[config.mk]
export PLATFORM = ihp-sg13g2
export DESIGN_NAME = fht_addr_sched
export DESIGN_NICKNAME = d
export VERILOG_FILES = /design/src/rtl/fht_addr_sched.sv
export SDC_FILE = /design/constraint.sdc
export NUM_CORES = 1
export LEC_CHECK = 0
export BUFFER_PORTS_ARGS = -buffer_cell sg13g2_buf_2
export CAP_MARGIN = 20
export CORE_MARGIN = 20
export CORE_UTILIZATION = 40
export DETAILED_ROUTE_END_ITERATION = 6
export GPL_TIMING_DRIVEN = 0
export PLACE_DENSITY = 0.64
export REMOVE_ABC_BUFFERS = 1
export SLEW_MARGIN = 20
export SYNTH_ARGS = -nofsm -noshare
export SYNTH_HDL_FRONTEND = slang
export SYNTH_SLANG_ARGS = --single-unit
[constraint.sdc]
create_clock -name iCLK -period 2.4 [get_ports iCLK]
set_clock_uncertainty 0.2 [all_clocks]
set_input_delay 0.24 -clock iCLK [delete_from_list [all_inputs] [get_ports iCLK]]
set_output_delay 0.24 -clock iCLK [all_outputs]
set_load 0.1 [all_outputs]
[src/rtl/fht_addr_sched.sv]
// Address scheduler for an in-place radix-2 fast Hartley transform.
// Walks L stages of N/2 butterflies, producing read pairs, twiddle index,
// and the matching write pairs/bank strobes PIPE_LAT cycles later.
module fht_addr_sched #(
    parameter  int LOG_N_MAX = 10,
    parameter  int PIPE_LAT  = 4,
    localparam int LN_BIT    = $clog2(LOG_N_MAX + 1)
) (
    input  logic                 iCLK,
    input  logic                 iRESET,
    input  logic                 iSTART,
    input  logic [LN_BIT-1:0]    iLOG2_N,
    input  logic                 iBITREV,
    input  logic                 iHOLD,
    output logic [LOG_N_MAX-1:0] oADDR_RD_0,
    output logic [LOG_N_MAX-1:0] oADDR_RD_1,
    output logic [LOG_N_MAX-1:0] oADDR_WR_0,
    output logic [LOG_N_MAX-1:0] oADDR_WR_1,
    output logic [LOG_N_MAX-2:0] oADDR_COEF,
    output logic [LN_BIT-1:0]    oSTAGE,
    output logic                 oST_ZERO,
    output logic                 oST_LAST,
    output logic                 oRD_VALID,
    output logic                 oWE_A,
    output logic                 oWE_B,
    output logic                 oSOURCE_DATA,
    output logic                 oRDY,
    output logic                 oDONE
);

    localparam int AW = LOG_N_MAX;              // address width
    localparam int BW = LOG_N_MAX - 1;          // butterfly index width
    localparam int CW = $clog2(PIPE_LAT + 1);   // drain counter width
    localparam int PW = 2 + 2 * AW;             // pipeline entry: vld, parity, a0, a1

    typedef enum logic [1:0] {
        ST_IDLE,
        ST_READ,
        ST_DRAIN
    } state_t;

    state_t            state_q, state_d;
    logic [LN_BIT-1:0] l_q, l_d;
    logic              bitrev_q, bitrev_d;
    logic [LN_BIT-1:0] stage_q, stage_d;
    logic [BW-1:0]     b_q, b_d;
    logic [CW-1:0]     cnt_q, cnt_d;
    logic              done_q, done_d;

    logic [LN_BIT-1:0] l_clamp;
    logic [BW-1:0]     last_b;
    logic [AW-1:0]     b_ext;
    logic [AW-1:0]     grp;
    logic [AW-1:0]     half_aw;
    logic [BW-1:0]     half_bw;
    logic [BW-1:0]     pos_bw;
    logic [AW-1:0]     a0;
    logic [AW-1:0]     a1;
    logic [AW-1:0]     a0_flip;
    logic [AW-1:0]     a1_flip;
    logic [AW-1:0]     a0_rev;
    logic [AW-1:0]     a1_rev;
    logic [BW-1:0]     coef;
    logic              rd_active;
    logic              rd_valid;
    logic [AW-1:0]     rd0_out;
    logic [AW-1:0]     rd1_out;

    logic [PW-1:0]     pipe_in;
    logic [PW-1:0]     pipe_q [PIPE_LAT];
    logic [PW-1:0]     pipe_out;

    // Clamp the requested size to the supported range [2, LOG_N_MAX].
    always_comb begin
        l_clamp = iLOG2_N;
        if (iLOG2_N < LN_BIT'(2)) begin
            l_clamp = LN_BIT'(2);
        end else if (iLOG2_N > LN_BIT'(LOG_N_MAX)) begin
            l_clamp = LN_BIT'(LOG_N_MAX);
        end
    end

    // Index of the last butterfly in a stage, N/2-1. For L=LOG_N_MAX the
    // shift overflows to zero and the subtraction wraps to all ones.
    assign last_b = (BW'(1) << (l_q - LN_BIT'(1))) - BW'(1);

    // Butterfly address arithmetic for the current (stage, butterfly).
    // half_bw overflows to zero when s = LOG_N_MAX-1, so the mask becomes
    // all ones, which is exactly right since b < 2^(LOG_N_MAX-1).
    always_comb begin
        b_ext   = {1'b0, b_q};
        grp     = b_ext >> stage_q;
        half_aw = AW'(1) << stage_q;
        half_bw = BW'(1) << stage_q;
        pos_bw  = b_q & (half_bw - BW'(1));
        a0      = (grp << (stage_q + LN_BIT'(1))) | {1'b0, pos_bw};
        a1      = a0 | half_aw;
        coef    = pos_bw << (l_q - stage_q - LN_BIT'(1));
    end

    // Full-width bit mirror; shifting right by (LOG_N_MAX-L) turns it into
    // a reversal over the low L bits, since bits above L-1 are always zero.
    generate
        for (genvar gi = 0; gi < AW; gi++) begin : g_flip
            assign a0_flip[gi] = a0[AW-1-gi];
            assign a1_flip[gi] = a1[AW-1-gi];
        end
    endgenerate

    assign a0_rev = a0_flip >> (LN_BIT'(LOG_N_MAX) - l_q);
    assign a1_rev = a1_flip >> (LN_BIT'(LOG_N_MAX) - l_q);

    // Read-side outputs: live only in READ, bit-reversed on stage 0 when requested.
    always_comb begin
        rd_active = (state_q == ST_READ);
        rd_valid  = rd_active && !iHOLD;
        rd0_out   = '0;
        rd1_out   = '0;
        if (rd_active) begin
            if (bitrev_q && (stage_q == LN_BIT'(0))) begin
                rd0_out = a0_rev;
                rd1_out = a1_rev;
            end else begin
                rd0_out = a0;
                rd1_out = a1;
            end
        end
    end

    // State register and latched transform parameters.
    always_ff @(posedge iCLK) begin
        if (iRESET) begin
            state_q  <= ST_IDLE;
            l_q      <= LN_BIT'(2);
            bitrev_q <= 1'b0;
            stage_q  <= '0;
            b_q      <= '0;
            cnt_q    <= '0;
            done_q   <= 1'b0;
        end else begin
            state_q  <= state_d;
            l_q      <= l_d;
            bitrev_q <= bitrev_d;
            stage_q  <= stage_d;
            b_q      <= b_d;
            cnt_q    <= cnt_d;
            done_q   <= done_d;
        end
    end

    // Next-state logic: IDLE -> READ -> DRAIN -> (READ | IDLE).
    always_comb begin
        state_d  = state_q;
        l_d      = l_q;
        bitrev_d = bitrev_q;
        stage_d  = stage_q;
        b_d      = b_q;
        cnt_d    = cnt_q;
        done_d   = 1'b0;
        case (state_q)
            ST_IDLE: begin
                if (iSTART) begin
                    state_d  = ST_READ;
                    l_d      = l_clamp;
                    bitrev_d = iBITREV;
                    stage_d  = '0;
                    b_d      = '0;
                end
            end
            ST_READ: begin
                if (!iHOLD) begin
                    if (b_q == last_b) begin
                        state_d = ST_DRAIN;
                        cnt_d   = '0;
                        b_d     = '0;
                    end else begin
                        b_d = b_q + BW'(1);
                    end
                end
            end
            ST_DRAIN: begin
                if (cnt_q == CW'(PIPE_LAT - 1)) begin
                    if (stage_q == (l_q - LN_BIT'(1))) begin
                        state_d = ST_IDLE;
                        stage_d = '0;
                        done_d  = 1'b1;
                    end else begin
                        state_d = ST_READ;
                        stage_d = stage_q + LN_BIT'(1);
                        b_d     = '0;
                    end
                end else begin
                    cnt_d = cnt_q + CW'(1);
                end
            end
            default: begin
                state_d = ST_IDLE;
            end
        endcase
    end

    assign pipe_in = {rd_valid, stage_q[0], rd0_out, rd1_out};

    // Delay line modelling the butterfly datapath latency; cleared on reset
    // so no stale writes surface afterwards.
    always_ff @(posedge iCLK) begin
        if (iRESET) begin
            for (int i = 0; i < PIPE_LAT; i++) begin
                pipe_q[i] <= '0;
            end
        end else begin
            pipe_q[0] <= pipe_in;
            for (int i = 1; i < PIPE_LAT; i++) begin
                pipe_q[i] <= pipe_q[i-1];
            end
        end
    end

    assign pipe_out = pipe_q[PIPE_LAT-1];

    assign oADDR_RD_0   = rd0_out;
    assign oADDR_RD_1   = rd1_out;
    assign oADDR_COEF   = rd_active ? coef : '0;
    assign oRD_VALID    = rd_valid;
    assign oADDR_WR_0   = pipe_out[2*AW-1:AW];
    assign oADDR_WR_1   = pipe_out[AW-1:0];
    // Even stages read A and write B; odd stages read B and write A.
    assign oWE_B        = pipe_out[PW-1] & ~pipe_out[PW-2];
    assign oWE_A        = pipe_out[PW-1] &  pipe_out[PW-2];
    assign oSOURCE_DATA = stage_q[0];
    assign oSTAGE       = stage_q;
    assign oST_ZERO     = (stage_q == LN_BIT'(0));
    assign oST_LAST     = (stage_q == (l_q - LN_BIT'(1)));
    assign oRDY         = (state_q == ST_IDLE);
    assign oDONE        = done_q;

endmodule

==> results of run 1 <==
Yosys cell counts (all sizes together) (10+ instances only):
cell,number
and2,25
nand3,29
nor2,86
dfrbpq,112
a221oi,11
a22oi,31
a21oi,45
o21ai,60
nand4,11
nor3,25
or2,10
a21o,12
nor2b,85
inv,23
nand2b,15
buf,88
mux2,24
xnor2,16
nand2,76
final cells by class:
type	count	area, um2
tie cells	112	812.9
multi-input cells	601	6227
repair buffers	288	3237
flip-flops and latches	112	5499
fillers	1712	14300
clock buffers	17	749.3
inverters	23	143.3
cell usage in the layout (no fill, tap or decap), types with 5 or more instances in the layout:
cell           count
a21o_1             9
a21oi_1           38
a21oi_2            7
a221oi_1          11
a22oi_1           31
and2_1            22
and4_1             7
buf_1            144
buf_16            23
buf_2             78
buf_4             20
buf_8             34
dfrbpq_1         105
dfrbpq_2           7
dlygate4sd3_1      6
inv_1             17
mux2_1            19
mux2_2             5
mux4_1             7
nand2_1           64
nand2_2           12
nand2b_1          12
nand3_1           29
nand3b_1           6
nand4_1           11
nor2_1            75
nor2_2            11
nor2b_1           82
nor3_1            18
nor3_2             7
o21ai_1           60
or2_1              8
tiehi            112
xnor2_1           16
xor2_1             9
worst max-delay path, cell delays in order, from the launching register on:
cell,delay (ps)
dfrbpq_2,210
buf_8,90
buf_16,70
mux2_2,190
nand3_1,70
nand4_1,130
buf_4,120
o21ai_1,100
buf_2,120
buf_8,80
and4_1,140
mux4_1,180
a22oi_1,120
o21ai_1,170
a21oi_2,110
buf_8,120
stage by stage:
stage	instances	instance area, um2	worst slack, ps	util (%)
final	1153	16670	-387.8	53.83
after global placement	917	13120	-1011	42.37
after detailed placement	994	13680	-1007	44.18
after global routing	1153	16670	-532.3	53.83
after CTS	1123	16180	-303.3	52.26
after floorplan	848	12490	-1986	-
logic make-up after synthesis:
kind of cell | Yosys count | share of synthesized area (%)
compound gates | 159 | 12.64
xor+xnor | 25 | 2.843
buf+inv | 111 | 9.523
flops | 112 | 42.98
mux | 31 | 5.572
other cells | 1 | 0.05686
simple gates | 386 | 26.38
power by group:
group          switching [mW]  internal (mW)
logic                   0.400          0.246
registers              0.0131           2.56
clock network           0.508          0.999
state kept, by name (all words and copies together), names as in the netlist:
register  cells
l_q           4
b_q           9
pipe_q       88
bitrev_q      1
oSTAGE        4
state_q       2
oDONE         1
cnt_q         3
layer usage:
metal | share of wire [%] | GRT usage [%] | vias up | wire length, um
Metal5 | 0.13 | 0 | - | 38
Metal1 | - | - | 3415 | -
Metal2 | 48 | 20.40 | 2929 | 14250
Metal4 | 10 | 1.077 | 8 | 3056
Metal3 | 41 | 12.13 | 439 | 12260
path summary, 6_finish.rpt:
kind,from,to,slack [ps],cells past startpoint
max,oSTAGE[0],oADDR_RD_0[1],-390,15
min,pipe_q[2][4],pipe_q[3][4],50,1
max reg2reg,oSTAGE[0],pipe_q[0][5],-350,23
min reg2reg,pipe_q[2][4],pipe_q[3][4],50,1
timing repair:
| item | CTS | global route |
|---|---|---|
| hold endpoints to repair | 6 | 0 |
| setup endpoints to repair | 59 | 35 |
| gates resized for setup | 142 | 50 |
| setup buffers | 113 | 48 |
| hold buffers | 6 | 0 |
| pin swaps | 57 | 40 |
==> out/summary.txt, run 1 <==
Primary FF master, synth: dfrbpq_1
final WL: 29610 um
slew at the pin with the worst max-slew slack: 536.5 ps
failing checks: fanout limit, setup timing
largest net degree at the start of global routing: 17
initial core utilization: 41.23%
routability cong.: 0.5516
vias in the first global route: 6520
Lkg Pwr: 1014 nW
DIE AREA: 47810 um2
port bufs: 69
sequential area share after synthesis: 42.98%
CTS Sinks: 112
Yosys reg bits: 112
# setup viols final: 22
max-cap check violation count: 0
Max Fanout on Critical Path: 6
final hold slack: 54.89 ps
grt total ovfl: 0
Post-route DRC: 0
unrepaired setup endpoints after global routing: true
TAP cells: 0
via count: 6791
synth warn: 1
Die Height: 218.7 um
kind of critical path: reg -> out
CTS tree: done
wire per inst: 25.68 um
Power, Total: 4.728 mW
CP required: 1960 ps
H-tree levels: 4
mapped cell area: 12770 um2
initial antenna violation count: 0
unique cell type count in the Yosys netlist: 42
critical path endpoint category: output port
FMAX: 0.3587 GHz
Final nets: 1164
drt pass-1 iters: 4
Tot GR Track Use: 8.138%
remaining antenna violation count: 0
worst path arrival time: 2350 ps
status: finished, violations left
cell taking the most area after synthesis: dfrbpq_1
max_slew headroom: 78.60%
I/O Pins: 70
setup slack after layout: -387.8 ps
PwrDens: 283.6 nW/um2
first-pass GRT wire length: 44520 um
Hold Fails Final Rpt: 0
CP Launch Type: flop
CTS Root Cell: buf_8
num rows: 46
total CTS buffers: 17
Core Region: 30960 um2
Ant. Diodes: 0
Die X: 218.7 um
pins over their fanout limit: 1
Iter 0 DRT Violations: 620
post-route clock period utilization: 116.2%
Area growth, synth to finish: 30.57%
Avg Synthesized Cell Area: 15.47 um2
VDD IR max: 3438 uV
clock slew at reported path FFs: 30 ps
Yosys top cell area share: 42.98%
Post-Synthesis Cells: 825
Synth area leaders: dfrbpq_1 43%, nor2b_1 6.0%, nor2_1 4.8%, o21ai_1 4.3%, nand2_1 4.1%
max-slew violation count: 0
Clock Tree Buf Depth: 2
post-DP HPWL: 21080 um
share of layout cells above drive strength 1: 19.60%
worst min path class: reg -> reg
Final min period: 2788 ps
setup TNS: -5872 ps
Worst-Skew Late Latency: 310 ps
DR vias/cell: 5.890
Note: power is estimated with default switching activity, not from simulation.
==> run 2, diff against run 1 <==
--- a/config.mk
+++ b/config.mk
@@ -5,13 +5,14 @@
 export SDC_FILE = /design/constraint.sdc
 export NUM_CORES = 1
 export LEC_CHECK = 0
+export ABC_AREA = 1
 export BUFFER_PORTS_ARGS = -buffer_cell sg13g2_buf_2
 export CAP_MARGIN = 20
 export CORE_MARGIN = 20
 export CORE_UTILIZATION = 40
 export DETAILED_ROUTE_END_ITERATION = 6
 export GPL_TIMING_DRIVEN = 0
-export PLACE_DENSITY = 0.64
+export PLACE_DENSITY = 0.65
 export REMOVE_ABC_BUFFERS = 1
 export SLEW_MARGIN = 20
 export SYNTH_ARGS = -nofsm -noshare
==> run 2 against run 1 <==
Against the previous run: the run still ends with fanout limit, setup timing unresolved; register-to-register slack gained 490 ps; sequential power grew 3%; combinational power grew to 2.6 times the previous value; maximum frequency grew 4.6%; critical path depth grew 9; core utilization grew 0.82 points; worst setup slack gained 120 ps; clock-buffer cell count is the same; highest routed layer unchanged.
==> out/summary.txt, run 2 <==
status: finished, violations left (unchanged)
failing checks: fanout limit, setup timing (unchanged)
cell taking the most area after synthesis: dfrbpq_1 (unchanged)
CTS Sinks: 112 (unchanged)
sequential area share after synthesis: 46.57% (was 42.98%)
initial core utilization: 41.34% (was 41.23%)
Synth area leaders: dfrbpq_1 47%, nand2_1 8.7%, nor2_1 6.1%, nor2b_1 5.9%, nand3_1 5.3% (was dfrbpq_1 43%, nor2b_1 6.0%, nor2_1 4.8%, o21ai_1 4.3%, nand2_1 4.1%)
# setup viols final: 16 (was 22)
Final min period: 2666 ps (was 2788 ps)
CTS tree: done (unchanged)
most frequent cells in the layout: 112 x tiehi, 108 x dfrbpq_1, 96 x nand2_1 (was 144 x buf_1, 112 x tiehi, 105 x dfrbpq_1)
Yosys top cell area share: 46.57% (was 42.98%)
FMAX: 0.3751 GHz (was 0.3587 GHz)
PwrDens: 377.5 nW/um2 (was 283.6 nW/um2)
max_slew headroom: 86.43% (was 78.60%)
post-route clock period utilization: 111.1% (was 116.2%)
Area after DPL: 13040 um2 (was 13680 um2)
worst min path class: in -> reg (was reg -> reg)
Largest Register: pipe_q (unchanged)
Iter 0 DRT Violations: 357 (was 620)
filler instances: 1645 (was 1712)
most common cell after layout, fill and taps aside: tiehi (was buf_1)
area of the multi-input gates: 5588 um2 (was 6227 um2)
Post-route DRC: 0 (unchanged)
Worst-Skew Late Latency: 290 ps (was 310 ps)
Clock Tree Buf Depth: 2 (unchanged)
DR vias/cell: 5.315 (was 5.890)
worst path arrival time: 2230 ps (was 2350 ps)
post-route cell area: 15570 um2 (was 16670 um2)
Ant. Diodes: 0 (unchanged)
Area growth, synth to finish: 32.18% (was 30.57%)
vias in the first global route: 5829 (was 6520)
Post-synth top cells: 142 x nand2_1, 112 x dfrbpq_1, 99 x nor2_1 (was 112 x dfrbpq_1, 85 x nor2b_1, 84 x nor2_1)
max-cap check violation count: 0 (unchanged)
VDD IR max: 22830 uV (was 3438 uV)
critical path endpoint category: output port (unchanged)
Power, Total: 5.880 mW (was 4.728 mW)
DIE AREA: 44790 um2 (was 47810 um2)
Core Region: 28500 um2 (was 30960 um2)
pins over their fanout limit: 1 (unchanged)
Avg Synthesized Cell Area: 13.91 um2 (was 15.47 um2)
synth warn: 1 (unchanged)
slew at the pin with the worst max-slew slack: 340.3 ps (was 536.5 ps)
I/O Pins: 70 (unchanged)
Seq. cell area: 5494 um2 (was 5499 um2)
Final Core Density: 54.65% (was 53.83%)
WL Metal3: 10640 um (was 12260 um)
final WL: 25400 um (was 29610 um)
unrepaired setup endpoints after global routing: true (unchanged)
clock slew at reported path FFs: 30 ps (about the same)
Max Fanout on Critical Path: 4 (was 6)
Tot GR Track Use: 7.480% (was 8.138%)
TAP cells: 0 (unchanged)
largest net degree at the start of global routing: 17 (unchanged)
port bufs: 69 (unchanged)
unique cell type count in the Yosys netlist: 36 (was 42)
CP required: 1960 ps (about the same)
largest registers: pipe_q (88), b_q (9) (unchanged)
initial antenna violation count: 0 (unchanged)
Primary FF master, synth: dfrbpq_1 (unchanged)
via count: 5958 (was 6791)
Yosys reg bits: 112 (unchanged)
first-pass GRT wire length: 38440 um (was 44520 um)
routability cong.: 0.5354 (was 0.5516)
most common cell in the netlist: nand2_1 (was dfrbpq_1)
num rows: 44 (was 46)
Die X: 211.6 um (was 218.7 um)
Metal2 wire length: 13350 um (was 14250 um)
share of layout cells above drive strength 1: 23.91% (was 19.60%)
setup slack after layout: -265.7 ps (was -387.8 ps)
CTS Root Cell: buf_8 (unchanged)
Lkg Pwr: 902.8 nW (was 1014 nW)
max FFs per register: 88 (unchanged)
grt total ovfl: 0 (unchanged)
post-DP HPWL: 18970 um (was 21080 um)
max-slew violation count: 0 (unchanged)
DR WL Metal4: 1365 um (was 3056 um)
total CTS buffers: 17 (unchanged)
Final nets: 1132 (was 1164)
Die Height: 211.6 um (was 218.7 um)
remaining antenna violation count: 0 (unchanged)
kind of critical path: reg -> out (unchanged)
wire per inst: 22.66 um (was 25.68 um)
H-tree levels: 4 (unchanged)
mapped cell area: 11780 um2 (was 12770 um2)
Hold Fails Final Rpt: 0 (unchanged)
Post-Synthesis Cells: 847 (was 825)
CP Launch Type: flop (unchanged)
drt pass-1 iters: 5 (was 4)
## run 2: cell type report
cell class	instances	area share, %
multi-input cells	598	35.88
clock buffers	17	4.811
flip-flops and latches	112	35.27
repair buffers	198	15.28
inverters	84	3.530
tie cells	112	5.219
## run 2: timing repair
action	in CTS	in global routing
pin swaps	42	46
hold buffers	8	0
resized for setup	150	58
hold endpoints to repair	6	0
setup endpoints to repair	53	32
setup buffers	73	20
## run 2: worst paths after layout
check                startpoint             to  slack (ps)  cells after the start
setup / recovery      oSTAGE[0]  oADDR_RD_0[0]        -270                     24
hold / removal       iLOG2_N[1]         l_q[1]          40                      4
setup reg to reg      oSTAGE[0]  pipe_q[0][12]         140                     21
hold reg to reg   pipe_q[0][16]  pipe_q[1][16]          50                      1
## run 2: critical path, stage by stage (launching register included)
cell      delay, ps
dfrbpq_2        200
buf_8            80
buf_16           70
inv_16           20
buf_16           70
buf_16           70
nand2_2          30
nand3_1         130
nand3_1         110
nand3_1         130
nand2_1          70
nand2_2          60
nand3_1          50
buf_1            80
buf_1            70
nand3_1         120
nand3_1          70
a21oi_1          70
nand2_1          60
nand2_2          70
nand2_2          40
nand2_2          50
nand2_2          60
inv_4            40
buf_16           90
## run 2: stage by stage
| stage | TNS [ps] | hold WS, ps | worst slack, ps | instances |
|---|---|---|---|---|
| finish | -2663 | 40.18 | -265.7 | 1121 |
| global route | -5155 | 5.887 | -397.2 | 1121 |
| CTS | -2338 | 12.04 | -233.5 | 1111 |
| detailed placement | -21550 | 47.76 | -829.7 | 1023 |
| global placement | -6680 | 47.34 | -420.1 | 975 |
| floorplan | -23640 | 43.16 | -919.6 | 906 |
## run 2: where the power goes
group          switching (mW)  internal, mW
registers              0.0367          2.63
logic                    1.09         0.610
clock network           0.513         0.998
total                    1.64          4.24
## run 2: routing by layer
layer   up-vias  part of all wire [%]  global-route usage, %
Metal1     3222                     -                      -
Metal2     2525                    53                  19.02
Metal3      205                    42                  11.56
Metal4        6                   5.4                 0.2078
Metal5        -                  0.17                      0
## run 2: cell families (layout without fill, tap and decap cells)
family,after synthesis,count (layout),synth area share [%]
buffers and inverters,136,299,8.670
muxes,2,2,0.3080
and+or+nand+nor,470,470,33.49
xor gates and xnor gates,14,14,1.725
AOI/OAI and AO/OA,112,112,9.175
DFF,112,112,46.57
other,1,112,0.06160
==> run 3, diff against run 2 <==
==> constraint.sdc (replaced) <==
create_clock -name iCLK -period 2.6 [get_ports iCLK]
set_clock_uncertainty 0.2 [all_clocks]
set_input_delay 0.26 -clock iCLK [delete_from_list [all_inputs] [get_ports iCLK]]
set_output_delay 0.26 -clock iCLK [all_outputs]
set_load 0.1 [all_outputs]
==> run 3 against run 2 <==
Against the previous run: the run still ends with fanout limit, setup timing unresolved; clock power shrank 8%; sequential share of layout area grew 0.58 points; power shrank 8.5%; hold slack gained 7.4 ps; design area shrank 1.6%; core utilization shrank 0.87 points; register-to-register slack lost 180 ps; combinational power shrank 11%; critical path depth shrank 2; worst setup slack gained 180 ps; flip-flop and latch count is the same; first-iteration DRC count grew 8.1%.
==> out/summary.txt, run 3 (synthesis results as in run 2) <==
status: finished, violations left (unchanged)
failing checks: fanout limit, setup timing (unchanged)
critical path endpoint category: output port (unchanged)
post-route cell area: 15330 um2 (was 15570 um2)
routability cong.: 0.5354 (unchanged)
port bufs: 69 (unchanged)
post-route clock period utilization: 103.3%
initial antenna violation count: 0 (unchanged)
final WL: 25070 um (was 25400 um)
post-DP HPWL: 18970 um (unchanged)
clock slew at reported path FFs: 30 ps (about the same)
I/O Pins: 70 (unchanged)
kind of critical path: reg -> out (unchanged)
Tot GR Track Use: 7.301% (was 7.480%)
share of layout cells above drive strength 1: 22.00% (was 23.91%)
initial core utilization: 41.34% (unchanged)
Hold Fails Final Rpt: 0 (unchanged)
Die X: 211.6 um (unchanged)
critical path launch point: oSTAGE[0] (unchanged)
CTS Sinks: 112 (unchanged)
unrepaired setup endpoints after global routing: true (unchanged)
CP required: 2140 ps (was 1960 ps)
FMAX: 0.3724 GHz
final hold slack: 47.55 ps (was 40.18 ps)
setup slack after layout: -85.30 ps (was -265.7 ps)
grt total ovfl: 0 (unchanged)
CP Launch Type: flop (unchanged)
CP peak stage delay: 200 ps (about the same)
Post-route DRC: 0 (unchanged)
CTS tree: done (unchanged)
Final min period: 2685 ps
Critical-path top delay cell: dfrbpq_2 (unchanged)
max-slew violation count: 0 (unchanged)
via count: 5936 (was 5958)
Metal2 wire length: 13030 um (was 13350 um)
Clock Tree Buf Depth: 2 (unchanged)
DR WL Metal4: 1391 um (was 1365 um)
vias in the first global route: 5723 (was 5829)
max_slew headroom: 85.85% (was 86.43%)
Final nets: 1120 (was 1132)
Die Height: 211.6 um (unchanged)
remaining antenna violation count: 0 (unchanged)
num rows: 44 (unchanged)
filler instances: 1651 (was 1645)
Area after DPL: 13040 um2 (unchanged)
setup TNS: -503.8 ps (was -2663 ps)
H-tree levels: 4 (unchanged)
# setup viols final: 11 (was 16)
Power, Total: 5.378 mW (was 5.880 mW)
Lkg Pwr: 915.1 nW (was 902.8 nW)
Largest Register: pipe_q (unchanged)
max-cap check violation count: 0 (unchanged)
most common cell after layout, fill and taps aside: tiehi (unchanged)
TAP cells: 0 (unchanged)
Iter 0 DRT Violations: 386 (was 357)
first-pass GRT wire length: 37530 um (was 38440 um)
max FFs per register: 88 (unchanged)
PwrDens: 350.9 nW/um2 (was 377.5 nW/um2)
pins over their fanout limit: 1 (unchanged)
CTS Root Cell: buf_8 (unchanged)
Max Fanout on Critical Path: 4 (unchanged)
largest registers: pipe_q (88), b_q (9) (unchanged)
Place WS: -649.7 ps (was -829.7 ps)
Area growth, synth to finish: 30.07% (was 32.18%)
slew at the pin with the worst max-slew slack: 354.9 ps (was 340.3 ps)
VDD IR max: 8162 uV (was 22830 uV)
wire per inst: 22.61 um (was 22.66 um)
largest net degree at the start of global routing: 17 (unchanged)
total CTS buffers: 17 (unchanged)
worst path arrival time: 2230 ps (about the same)
Hold Startpoint: pipe_q[0][16] (was iLOG2_N[1])
most frequent cells in the layout: 112 x tiehi, 107 x dfrbpq_1, 105 x nand2_1 (was 112 x tiehi, 108 x dfrbpq_1, 96 x nand2_1)
DIE AREA: 44790 um2 (unchanged)
Core Region: 28500 um2 (unchanged)
origin of the critical flop-to-flop path: oSTAGE[0] (unchanged)
DR vias/cell: 5.353 (was 5.315)
Worst-Skew Late Latency: 290 ps (about the same)
critical-path cell list: buf_8 > buf_16 > inv_16 > buf_16 > buf_16 > nand2_2 > nand3_1 > nand3_1 > nand3_1 > nand2_1 > nand2_2 > nand3_1 > nand2_2 > nor2_2 > nand2_2 > nand3_1 > nand2_2 > nor2_2 > nor2_2 > nor3_2 > nor2_2 > buf_8 (was buf_8 > buf_16 > inv_16 > buf_16 > buf_16 > nand2_2 > nand3_1 > nand3_1 > nand3_1 > nand2_1 > nand2_2 > nand3_1 > buf_1 > buf_1 > nand3_1 > nand3_1 > a21oi_1 > nand2_1 > nand2_2 > nand2_2 > nand2_2 > nand2_2 > inv_4 > buf_16)
Ant. Diodes: 0 (unchanged)
worst min path class: reg -> reg (was in -> reg)
WL Metal3: 10600 um (was 10640 um)
drt pass-1 iters: 7 (was 5)
==> run 3: layout make-up <==
type	instances	area (um2)	area share (%)
clock buffer	17	749.3	4.889
timing repair buffer	186	2190	14.29
inverter	84	546.1	3.563
sequential	112	5496	35.86
multi-input combinational	598	5532	36.10
tie	112	812.9	5.304
==> run 3: final timing paths <==
kind,end,slack (ps),cells past startpoint
setup / recovery,oADDR_RD_1[1],-90,22
setup reg to reg,pipe_q[0][11],-40,30
hold / removal,pipe_q[1][16],50,1
hold reg to reg,pipe_q[1][16],50,1
==> run 3: through the flow <==
stage                     instances  utilization, %
final                          1109           53.78
after global routing           1109           53.78
after CTS                      1086           52.09
after floorplan                 906               -
after detailed placement       1023           45.75
after global placement          975           44.53
==> run 3: worst max-delay path, delay by kind of cell, from the launching register on <==
kind / cells / cell delay (ps)
flops: 1 / 200
buf+inv: 6 / 420
simple gates: 16 / 1290
==> run 3: layer usage <==
layer   global-route usage [%]  part of all wire, %  vias to the layer above
Metal1                       -                    -                     3192
Metal2                   18.43                   52                     2496
Metal3                   11.44                   42                      237
Metal4                  0.1286                  5.5                       11
Metal5                       0                 0.22                        -
==> run 3: power breakdown <==
| part | total (mW) | internal [mW] | switching (mW) |
|---|---|---|---|
| clock network | 1.39 | 0.921 | 0.473 |
| logic | 1.52 | 0.534 | 0.984 |
| registers | 2.47 | 2.43 | 0.0341 |
| total | 5.38 | 3.89 | 1.49 |
==> run 3: repair_timing <==
action                                  4_1_cts  5_1_grt
setup buffers                                46       27
endpoints found under the hold margin         5        0
endpoints found under the setup margin       46       30
resized for setup                           112       63
hold buffers                                  7        0
pin swaps                                    27       36
